File: src/rtl/systolic_pkg.sv
// Shared definitions for the systolic MAC grid sequencer.
// Holds the default geometry and widths, the controller state type, and
// small index helpers used to address packed NxN matrices and to size the
// step counter.
package systolic_pkg;

  localparam int unsigned N_DEFAULT         = 3;
  localparam int unsigned DW_DEFAULT        = 16;
  localparam int unsigned AW_DEFAULT        = 32;
  localparam int unsigned DRAIN_CYC_DEFAULT = 6;

  typedef enum logic [2:0] {
    IDLE,
    CLEAR,
    FEED,
    DRAIN,
    DONE
  } ctrl_state_t;

  // Flat element index of (r,c) in a row-major packed NxN matrix.
  function automatic int unsigned elem_off(input int unsigned r,
                                           input int unsigned c,
                                           input int unsigned n);
    return r * n + c;
  endfunction

  // Bits needed for a counter that must reach both the last feed step
  // (2N-2) and the last drain cycle (DRAIN_CYC-1).
  function automatic int unsigned ctr_width(input int unsigned n,
                                            input int unsigned drain);
    int unsigned m;
    m = (2 * n - 1 > drain) ? 2 * n - 1 : drain;
    return (m <= 1) ? 1 : $clog2(m);
  endfunction

endpackage

File: src/rtl/systolic_skew_feeder.sv
// Diagonal skew generator for one side of the systolic grid.
// Ports:
//   mat       in  N*N*DW  latched matrix, element (r,c) at [(r*N+c)*DW +: DW]
//   step      in  TW      feed step t
//   col_major in  1       0: lane k = mat[k][t-k] (rows, west side)
//                         1: lane k = mat[t-k][k] (columns, north side)
//   lanes     out N*DW    lane k at [k*DW +: DW]; zero outside the diagonal
module systolic_skew_feeder
  import systolic_pkg::*;
#(
  parameter int unsigned N  = N_DEFAULT,
  parameter int unsigned DW = DW_DEFAULT,
  parameter int unsigned TW = 3
) (
  input  logic [N*N*DW-1:0] mat,
  input  logic [TW-1:0]     step,
  input  logic              col_major,
  output logic [N*DW-1:0]   lanes
);

  always_comb begin
    lanes = '0;
    for (int unsigned k = 0; k < N; k++) begin
      if (32'(step) >= k && 32'(step) - k < N) begin
        if (col_major)
          lanes[k*DW +: DW] = mat[elem_off(32'(step) - k, k, N)*DW +: DW];
        else
          lanes[k*DW +: DW] = mat[elem_off(k, 32'(step) - k, N)*DW +: DW];
      end
    end
  end

endmodule

File: src/rtl/systolic_ctrl.sv
// Sequencer for an NxN output-stationary systolic MAC grid.
// Accepts an operand pair over in_valid/in_ready, clears the PE accumulators
// for one cycle, streams skewed A rows (west) and B columns (north) for 2N-1
// steps, waits DRAIN_CYC cycles for the grid to settle, then captures the
// accumulators and holds them on out_valid/out_ready.
// Ports:
//   clk, rst            clock (rising edge), async active-low reset
//   in_valid/in_ready   job handshake; a_mat/b_mat latched on accept
//   west_feed/north_feed registered lane inputs to the grid
//   pe_clear            accumulator clear, high only in CLEAR
//   res_in              grid accumulator outputs
//   out_valid/out_ready result handshake; res_out holds the captured grid
//   busy                high whenever not IDLE
module systolic_ctrl
  import systolic_pkg::*;
#(
  parameter int unsigned N         = N_DEFAULT,
  parameter int unsigned DW        = DW_DEFAULT,
  parameter int unsigned AW        = AW_DEFAULT,
  parameter int unsigned DRAIN_CYC = DRAIN_CYC_DEFAULT
) (
  input  logic              clk,
  input  logic              rst,
  input  logic              in_valid,
  output logic              in_ready,
  input  logic [N*N*DW-1:0] a_mat,
  input  logic [N*N*DW-1:0] b_mat,
  output logic [N*DW-1:0]   west_feed,
  output logic [N*DW-1:0]   north_feed,
  output logic              pe_clear,
  input  logic [N*N*AW-1:0] res_in,
  output logic              out_valid,
  input  logic              out_ready,
  output logic [N*N*AW-1:0] res_out,
  output logic              busy
);

  localparam int unsigned   TW         = ctr_width(N, DRAIN_CYC);
  localparam logic [TW-1:0] FEED_LAST  = TW'(2 * N - 2);
  localparam logic [TW-1:0] DRAIN_LAST = TW'(DRAIN_CYC - 1);

  ctrl_state_t       state, state_next;
  logic [TW-1:0]     t, t_next;
  logic [N*N*DW-1:0] a_lat, b_lat;
  logic [N*DW-1:0]   west_lanes, north_lanes;

  assign in_ready = (state == IDLE);
  assign busy     = (state != IDLE);
  assign pe_clear = (state == CLEAR);

  always_comb begin
    state_next = state;
    t_next     = t;
    unique case (state)
      IDLE: if (in_valid) begin
        state_next = CLEAR;
        t_next     = '0;
      end
      CLEAR: begin
        state_next = FEED;
        t_next     = '0;
      end
      FEED: if (t == FEED_LAST) begin
        state_next = DRAIN;
        t_next     = '0;
      end else begin
        t_next = t + 1'b1;
      end
      DRAIN: if (t == DRAIN_LAST) begin
        state_next = DONE;
        t_next     = '0;
      end else begin
        t_next = t + 1'b1;
      end
      DONE: if (out_ready) begin
        state_next = IDLE;
        t_next     = '0;
      end
      default: begin
        state_next = IDLE;
        t_next     = '0;
      end
    endcase
  end

  // Feeders look at the upcoming step so the registered lanes carry the
  // step-t values for the entire cycle in which the FSM sits at step t.
  systolic_skew_feeder #(.N(N), .DW(DW), .TW(TW)) u_west (
    .mat       (a_lat),
    .step      (t_next),
    .col_major (1'b0),
    .lanes     (west_lanes)
  );

  systolic_skew_feeder #(.N(N), .DW(DW), .TW(TW)) u_north (
    .mat       (b_lat),
    .step      (t_next),
    .col_major (1'b1),
    .lanes     (north_lanes)
  );

  always_ff @(posedge clk or negedge rst) begin
    if (!rst) begin
      state      <= IDLE;
      t          <= '0;
      a_lat      <= '0;
      b_lat      <= '0;
      west_feed  <= '0;
      north_feed <= '0;
      out_valid  <= 1'b0;
      res_out    <= '0;
    end else begin
      state <= state_next;
      t     <= t_next;
      if (state == IDLE && in_valid) begin
        a_lat <= a_mat;
        b_lat <= b_mat;
      end
      west_feed  <= (state_next == FEED) ? west_lanes  : '0;
      north_feed <= (state_next == FEED) ? north_lanes : '0;
      if (state == DRAIN && t == DRAIN_LAST)
        res_out <= res_in;
      out_valid <= (state_next == DONE);
    end
  end

endmodule

File: config.mk
export PLATFORM = ihp-sg13g2
export DESIGN_NAME = systolic_ctrl
export DESIGN_NICKNAME = d
export VERILOG_FILES = /design/src/rtl/systolic_pkg.sv /design/src/rtl/systolic_skew_feeder.sv /design/src/rtl/systolic_ctrl.sv
export SDC_FILE = /design/constraint.sdc
export NUM_CORES = 1
export LEC_CHECK = 0
export BUFFER_PORTS_ARGS = -buffer_cell sg13g2_buf_4
export CAP_MARGIN = 20
export CORE_ASPECT_RATIO = 0.9
export CORE_MARGIN = 25
export CORE_UTILIZATION = 45
export DETAILED_ROUTE_END_ITERATION = 8
export PLACE_DENSITY_LB_ADDON = 0.2
export RECOVER_POWER = 100
export SYNTH_ARGS = -nofsm -noshare
export SYNTH_HDL_FRONTEND = slang
export SYNTH_HIERARCHICAL = 1
export SYNTH_SLANG_ARGS = --single-unit
File: constraint.sdc
create_clock -name clk -period 5.8 [get_ports clk]
set_clock_uncertainty 0.05 [all_clocks]
set_input_delay 0.58 -clock clk [delete_from_list [all_inputs] [get_ports clk]]
set_output_delay 0.58 -clock clk [all_outputs]
set_load 0.005 [all_outputs]
==> qor.csv, run 1 <==
metric,value,unit
status,"finished, violations left",
violations,max-fanout violations,
drt-pass1-iter-count,5,
synth_area_per_cell,23.12,um^2
core_area,126600,um^2
syn_to_final_growth,28.97,%
fmax,347.7,MHz
wl,181.2,mm
cts_made_buffers,102,
postCtsHoldBufs,0,
final_nets,4272,
critPathBufInv,8,
clkTransAtPathRegs,30,ps
drt-initial-drc-count,1955,
synth_seq_cells,678,
antenna_found_initial,0,
antenna_cells,0,
dieArea,166200,um^2
stdcell_area,74220,um^2
worst_pin_slew,694.5,ps
netlist_instances,2489,
yosys.area.top_type,dfrbpq_1,
leakagePower,3.915,uW
n_fill_cell,6219,
yosysWarnings,5,
drive_above_1_share,0.1921,
drv_cap,0,
critical_path_required,5970,ps
syn-cell-area,57550,um^2
crit_arrival,3050,ps
critical_path_class,register to register,
r2r_start,out_valid,
worst_path_most_repeated_cell,buf_1,
vias,25120,
drtAntennaViolNets,0,
multi_input_area,20670,um^2
dp_hpwl,153.7,mm
syn-num-nets,3069,
synth_commonest_cells,"678 x dfrbpq_1, 639 x mux2_1, 160 x a21oi_1, 146 x o21ai_1, 136 x a22oi_1",
synth_mux_area_frac,0.2021,
grt_max_degree,71,
area.sequential,33210,um^2
cts-root-buf,buf_16,
rrSetupSlack,2920,ps
worstPathCellList,buf_1 > mux2_1 > nor2b_1 > nand2_1 > o21ai_1 > buf_1 > buf_1 > buf_1 > buf_1 > buf_1 > buf_1 > buf_1 > nor2b_1 > o21ai_1 > a21oi_1 > nor2_1 > a221oi_1 > and2_1,
fin_crit,2876,ps
vias_per_cell,6.786,
synth_comb_area_leader,multiplexers,
pin_count,968,
route.detailed.drc,0,
taps,0,
hp-class,register to register,
ys_types,41,
post-cts-setup-buffer-count,0,
clock-sinks,678,
rows,89,
powerDensity,287.1,nW/um^2
cp_max_fo,8,
hold_viol,0,
grt_pass1_vias,26400,
synthSimpleGateAreaFrac,0.06883,
drv_fanout,1,
overflow,0,
fin_crit_sh,0.4959,
clockBufferDepth,3,
start_kind,register,
min_to,res_out[26],
drt-wirelength-per-cell,48.94,um
htreeDepth,4,
die_x,427.0,um
critical_path.max_stage_delay,260,ps
synth-xor-area-share,0.001513,
hold_path.startpoint,res_out[26],
initial_utilization,0.4546,
critPathTopFamily,buffers and inverters,
peakVddDrop,0.003520,V
synth.area.top_cells,"dfrbpq_1 58%, mux2_1 20%, a22oi_1 2.6%, a21oi_1 2.5%, o21ai_1 2.3%",
globalplace.congestion,0.6371,
cts_tree,done,
r2r-end,north_feed[16],
grt_pass1_wl,246.7,mm
cpMaxStageDelayCell,buf_1,
grt_setup_unrepaired,no,
ys_seq_area_frac,0.5772,
setup-tns-final,0,ps
setup.worst_path.end_class,register,
yosys_most_used_dff,dfrbpq_1,
postPlaceCellArea,70510,um^2
rr_worst_depth,18,
synth_compound_area_frac,0.08728,
clk_latency,360,ps
cts_resized,0,
yosysTopAreaCellShare,0.5772,
port_buffers,967,
dieHeight,389.3,um
holdPathStages,1,
setup_violations,0,
synthMostInstantiatedCell,dfrbpq_1,
hold-worst-slack,260.9,ps
slew_viol_final,0,
slew_headroom,0.7230,
grt_usage,0.1363,
## metrics by stage
stage / setup slack, ps / total power [uW] / utilization / cells
finish: 2924 / 21310 / 0.5863 / 3702
CTS: 2950 / 21690 / 0.5975 / 3702
global route: 2614 / 22130 / 0.5863 / 3702
detailed placement: 2773 / 17410 / 0.5570 / 3588
global placement: 2814 / 17270 / 0.5570 / 3588
floorplan: 3700 / 14130 / - / 2489
## cell families (layout without fill, tap and decap cells)
| family | count (synthesis) | count (layout) |
|---|---|---|
| flops | 678 | 678 |
| compound gates | 496 | 496 |
| buf+inv | 224 | 1437 |
| mux | 640 | 640 |
| xor+xnor | 6 | 6 |
| simple gates | 443 | 443 |
| other cells | 2 | 2 |
## metal layers
layer,wire [um],GRT usage
Metal5,312,0.0004057
Metal4,7284,0.006068
Metal3,84850,0.2299
Metal2,88750,0.3171
## worst reg2reg max path, stage by stage, from the launching register on
cell,delay [ps]
dfrbpq_1,170
buf_1,160
mux2_1,200
nor2b_1,130
nand2_1,100
o21ai_1,170
buf_1,260
buf_1,180
buf_1,140
buf_1,140
buf_1,160
buf_1,210
buf_1,190
nor2b_1,70
o21ai_1,100
a21oi_1,100
nor2_1,70
a221oi_1,80
and2_1,90
## cell usage in the layout (no fill, tap or decap), types with 2 or more instances in the layout
cell type / instances
inv_2: 2
dfrbpq_1: 678
xor2_1: 2
buf_16: 113
nand3_1: 12
or4_1: 3
and4_1: 2
mux2_1: 639
inv_1: 28
nand2_1: 65
a21oi_1: 161
a21o_1: 7
o21ai_1: 146
and2_1: 123
a22oi_1: 136
nand2b_1: 35
nor2_1: 71
nor4_1: 13
or3_1: 9
buf_1: 517
buf_4: 578
or2_1: 38
and3_1: 5
dlygate4sd2_1: 199
nor2_2: 8
xnor2_1: 4
nor2b_1: 24
nor3_1: 24
a221oi_1: 45
nand2b_2: 2
nand2_2: 2
nor2b_2: 4
## area by class of cell
| class | instances | share of cell area |
|---|---|---|
| Timing Repair Buffer | 1294 | 0.2025 |
| Clock buffer | 113 | 0.06906 |
| Multi-Input combinational cell | 1585 | 0.2785 |
| Tie cell | 2 | 0.0001956 |
| Sequential cell | 678 | 0.4475 |
| Inverter | 29 | 0.002151 |
| Clock inverter | 1 | 0.00009778 |
## worst max path at each step
stage | start | endpoint | slack (ps) | cells past startpoint
detailed placement | in_valid | north_feed[16] | 2770 | 18
floorplan | in_valid | north_feed[31] | 3700 | 13
global route | out_valid | north_feed[16] | 2610 | 17
finish | out_valid | north_feed[16] | 2920 | 18
global placement | in_valid | north_feed[16] | 2810 | 17
CTS | out_valid | north_feed[23] | 2950 | 17
## where the power goes
group / internal (uW) / switching [uW] / total [uW]
combinational: 3170 / 3380 / 6550
clock: 2830 / 1430 / 4260
sequential: 9310 / 1180 / 10500
## registers in the layout, summed over array words and instances, names as in the netlist
signal,flops
res_out,288
west_feed,48
t,3
out_valid,1
north_feed,48
state,2
a_lat,144
b_lat,144
Note: power is estimated with default switching activity, not from simulation.
==> run 2, diff against run 1 <==
clock period = 2.7 ns   (was 5.8 ns; I/O delays follow)
==> run 2 against run 1 <==
- setup slack worse by 2700 ps
- critical path depth decreased by 5
- count of clock-buffer cells in the layout did not move
- combinational power rose by 120%
- the run still ends with max-fanout violations unresolved
- critical path type unchanged
- largest cell class unchanged
- utilization increased by 4.1 points
- clock power rose by 120%
- fmax rose by 14%
- non-clock buffer count is 337 higher
- flip-flop and latch count is the same
- via count rose by 7.6%
- cell area rose by 7.0%
- hold slack lost 190 ps
==> qor.csv, run 2 (same netlist as run 1, synthesis figures left out) <==
metric,value,unit,change
leakagePower,3.719,uW,-5.0%
core_area,126600,um^2,unchanged
die_x,427.0,um,unchanged
dieHeight,389.3,um,unchanged
initial_utilization,0.4546,,unchanged
hold_viol,0,,unchanged
setup-tns-final,0,ps,unchanged
syn_to_final_growth,38.05,%,
r2r-end,west_feed[41],,
overflow,0,,unchanged
critical_path_required,2880,ps,-3090 ps
fmax,396.7,MHz,+14%
antenna_cells,0,,unchanged
pin_count,968,,unchanged
crit_arrival,2700,ps,-350 ps
dp.cells,3629,,+1.1%
clock-sinks,678,,unchanged
cts_tree,done,,
fin_crit_sh,0.9337,,+0.4377
clk_latency,350,ps,about the same
layout_common_cells,"678 x dfrbpq_1, 639 x mux2_1, 579 x buf_4, 545 x buf_1, 296 x dlygate4sd3_1",,
grt_setup_unrepaired,no,,
slew_headroom,0.6947,,-0.02829
hp-class,primary input to register,,
grt_max_degree,71,,unchanged
drt-pass1-iter-count,5,,unchanged
route.detailed.drc,0,,unchanged
postCtsHoldBufs,222,,+222
r2r_start,state[0],,
cpMaxStageDelayCell,nand2_1,,
cts_resized,0,,unchanged
rrSetupSlack,180,ps,-2740 ps
min_to,a_lat[6],,
drt-wirelength-per-cell,47.06,um,-3.8%
final_nets,4609,,+7.9%
holdPathStages,2,,+1
cts_made_buffers,102,,unchanged
antenna_found_initial,1,,+1
grt_usage,0.1411,,+0.004804
drv_cap,0,,unchanged
dieArea,166200,um^2,unchanged
violations,max-fanout violations,,
drv_fanout,1,,unchanged
taps,0,,unchanged
worstPathCellList,buf_1 > nor2_1 > nor2b_1 > nand2_1 > nand2_1 > buf_1 > buf_1 > nor2_2 > and2_1 > buf_1 > a22oi_1 > o21ai_1 > and2_1,,
post-cts-setup-buffer-count,0,,unchanged
hold_path.startpoint,a_mat[6],,
setup.worst_path.end_class,register,,
powerDensity,584.1,nW/um^2,+100%
port_buffers,967,,unchanged
power,46410,uW,+120%
final_common_cell,dfrbpq_1,,
peakVddDrop,0.03734,V,+960%
stdcell_area,79450,um^2,+7.0%
htreeDepth,4,,unchanged
start_kind,register,,
grt_pass1_wl,256.8,mm,+4.1%
fin_crit,2521,ps,-355.5 ps
dp_hpwl,155.4,mm,+1.1%
rr_worst_depth,13,,-5
grt_pass1_vias,27660,,+4.8%
status,"finished, violations left",,
wl,190.1,mm,+4.9%
cts-root-buf,buf_16,,
largest_reg_flops,288,,unchanged
clockBufferDepth,3,,unchanged
reg.largest.list,"res_out (288), a_lat (144), b_lat (144)",,
stdcell_count,4039,,+9.1%
worst_pin_slew,765.5,ps,+70.93 ps
postPlaceCellArea,70960,um^2,+0.64%
drtAntennaViolNets,0,,unchanged
globalplace.congestion,0.6333,,-0.60%
largest-register,res_out,,
rows,89,,unchanged
drive_above_1_share,0.1797,,-0.01231
hold-worst-slack,67.89,ps,-193.0 ps
drt-initial-drc-count,2299,,+18%
worst_path_most_repeated_cell,buf_1,,
critPathTopFamily,simple AND/OR/NAND/NOR gates,,
slew_viol_final,0,,unchanged
n_fill_cell,5785,,-7.0%
setup_violations,0,,unchanged
critical_path.max_stage_delay,270,ps,about the same
vias,27030,,+7.6%
critical_path_class,register to register,,
clkTransAtPathRegs,30,ps,about the same
cp_max_fo,8,,unchanged
critPathBufInv,4,,-4
vias_per_cell,6.692,,-1.4%
run 2: cell count changes in the layout (fill, tap and decap cells not counted), sizes merged:
cell	change
dlygate4sd2	+3
dlygate4sd3	+296
buf	+38
run 2: metrics by stage:
stage / util / setup slack (ps)
global placement: 0.5605 / 342.8
CTS: 0.6297 / 258.1
global route: 0.6276 / 22.75
floorplan: - / 838.3
detailed placement: 0.5605 / 274.9
finish: 0.6276 / 179.1
run 2: worst max-delay path by stage:
stage / start / endpoint / slack, ps / cells after the start
after detailed placement: state[0] / north_feed[41] / 270 / 13
after global routing: state[0] / north_feed[18] / 20 / 12
after floorplan: out_valid / north_feed[31] / 840 / 14
final: state[0] / west_feed[41] / 180 / 13
after CTS: state[0] / west_feed[25] / 260 / 15
after global placement: state[0] / north_feed[34] / 340 / 13
run 2: layout make-up:
| cell class | count | area [um^2] | share of cell area |
|---|---|---|---|
| clock buffer | 113 | 5126 | 0.06452 |
| clock inverter | 1 | 7.258 | 0.00009135 |
| inverter | 29 | 163.3 | 0.002055 |
| multi-input combinational | 1585 | 20690 | 0.2604 |
| sequential | 678 | 33210 | 0.4181 |
| tie | 2 | 14.52 | 0.0001827 |
| timing repair buffer | 1631 | 20240 | 0.2547 |
run 2: metal layers:
| metal | part of all wire | track usage | wire length, um |
|---|---|---|---|
| Metal2 | 0.49 | 0.3349 | 93830 |
| Metal5 | 0.0012 | 0 | 222 |
| Metal3 | 0.46 | 0.2346 | 87180 |
| Metal4 | 0.047 | 0.004377 | 8865 |
run 2: report_power, final:
part | total, uW | switching [uW] | internal (uW)
Clock | 9170 | 3100 | 6070
Sequential | 22600 | 2610 | 20000
Combinational | 14600 | 7450 | 7170
Total | 46400 | 13200 | 33200
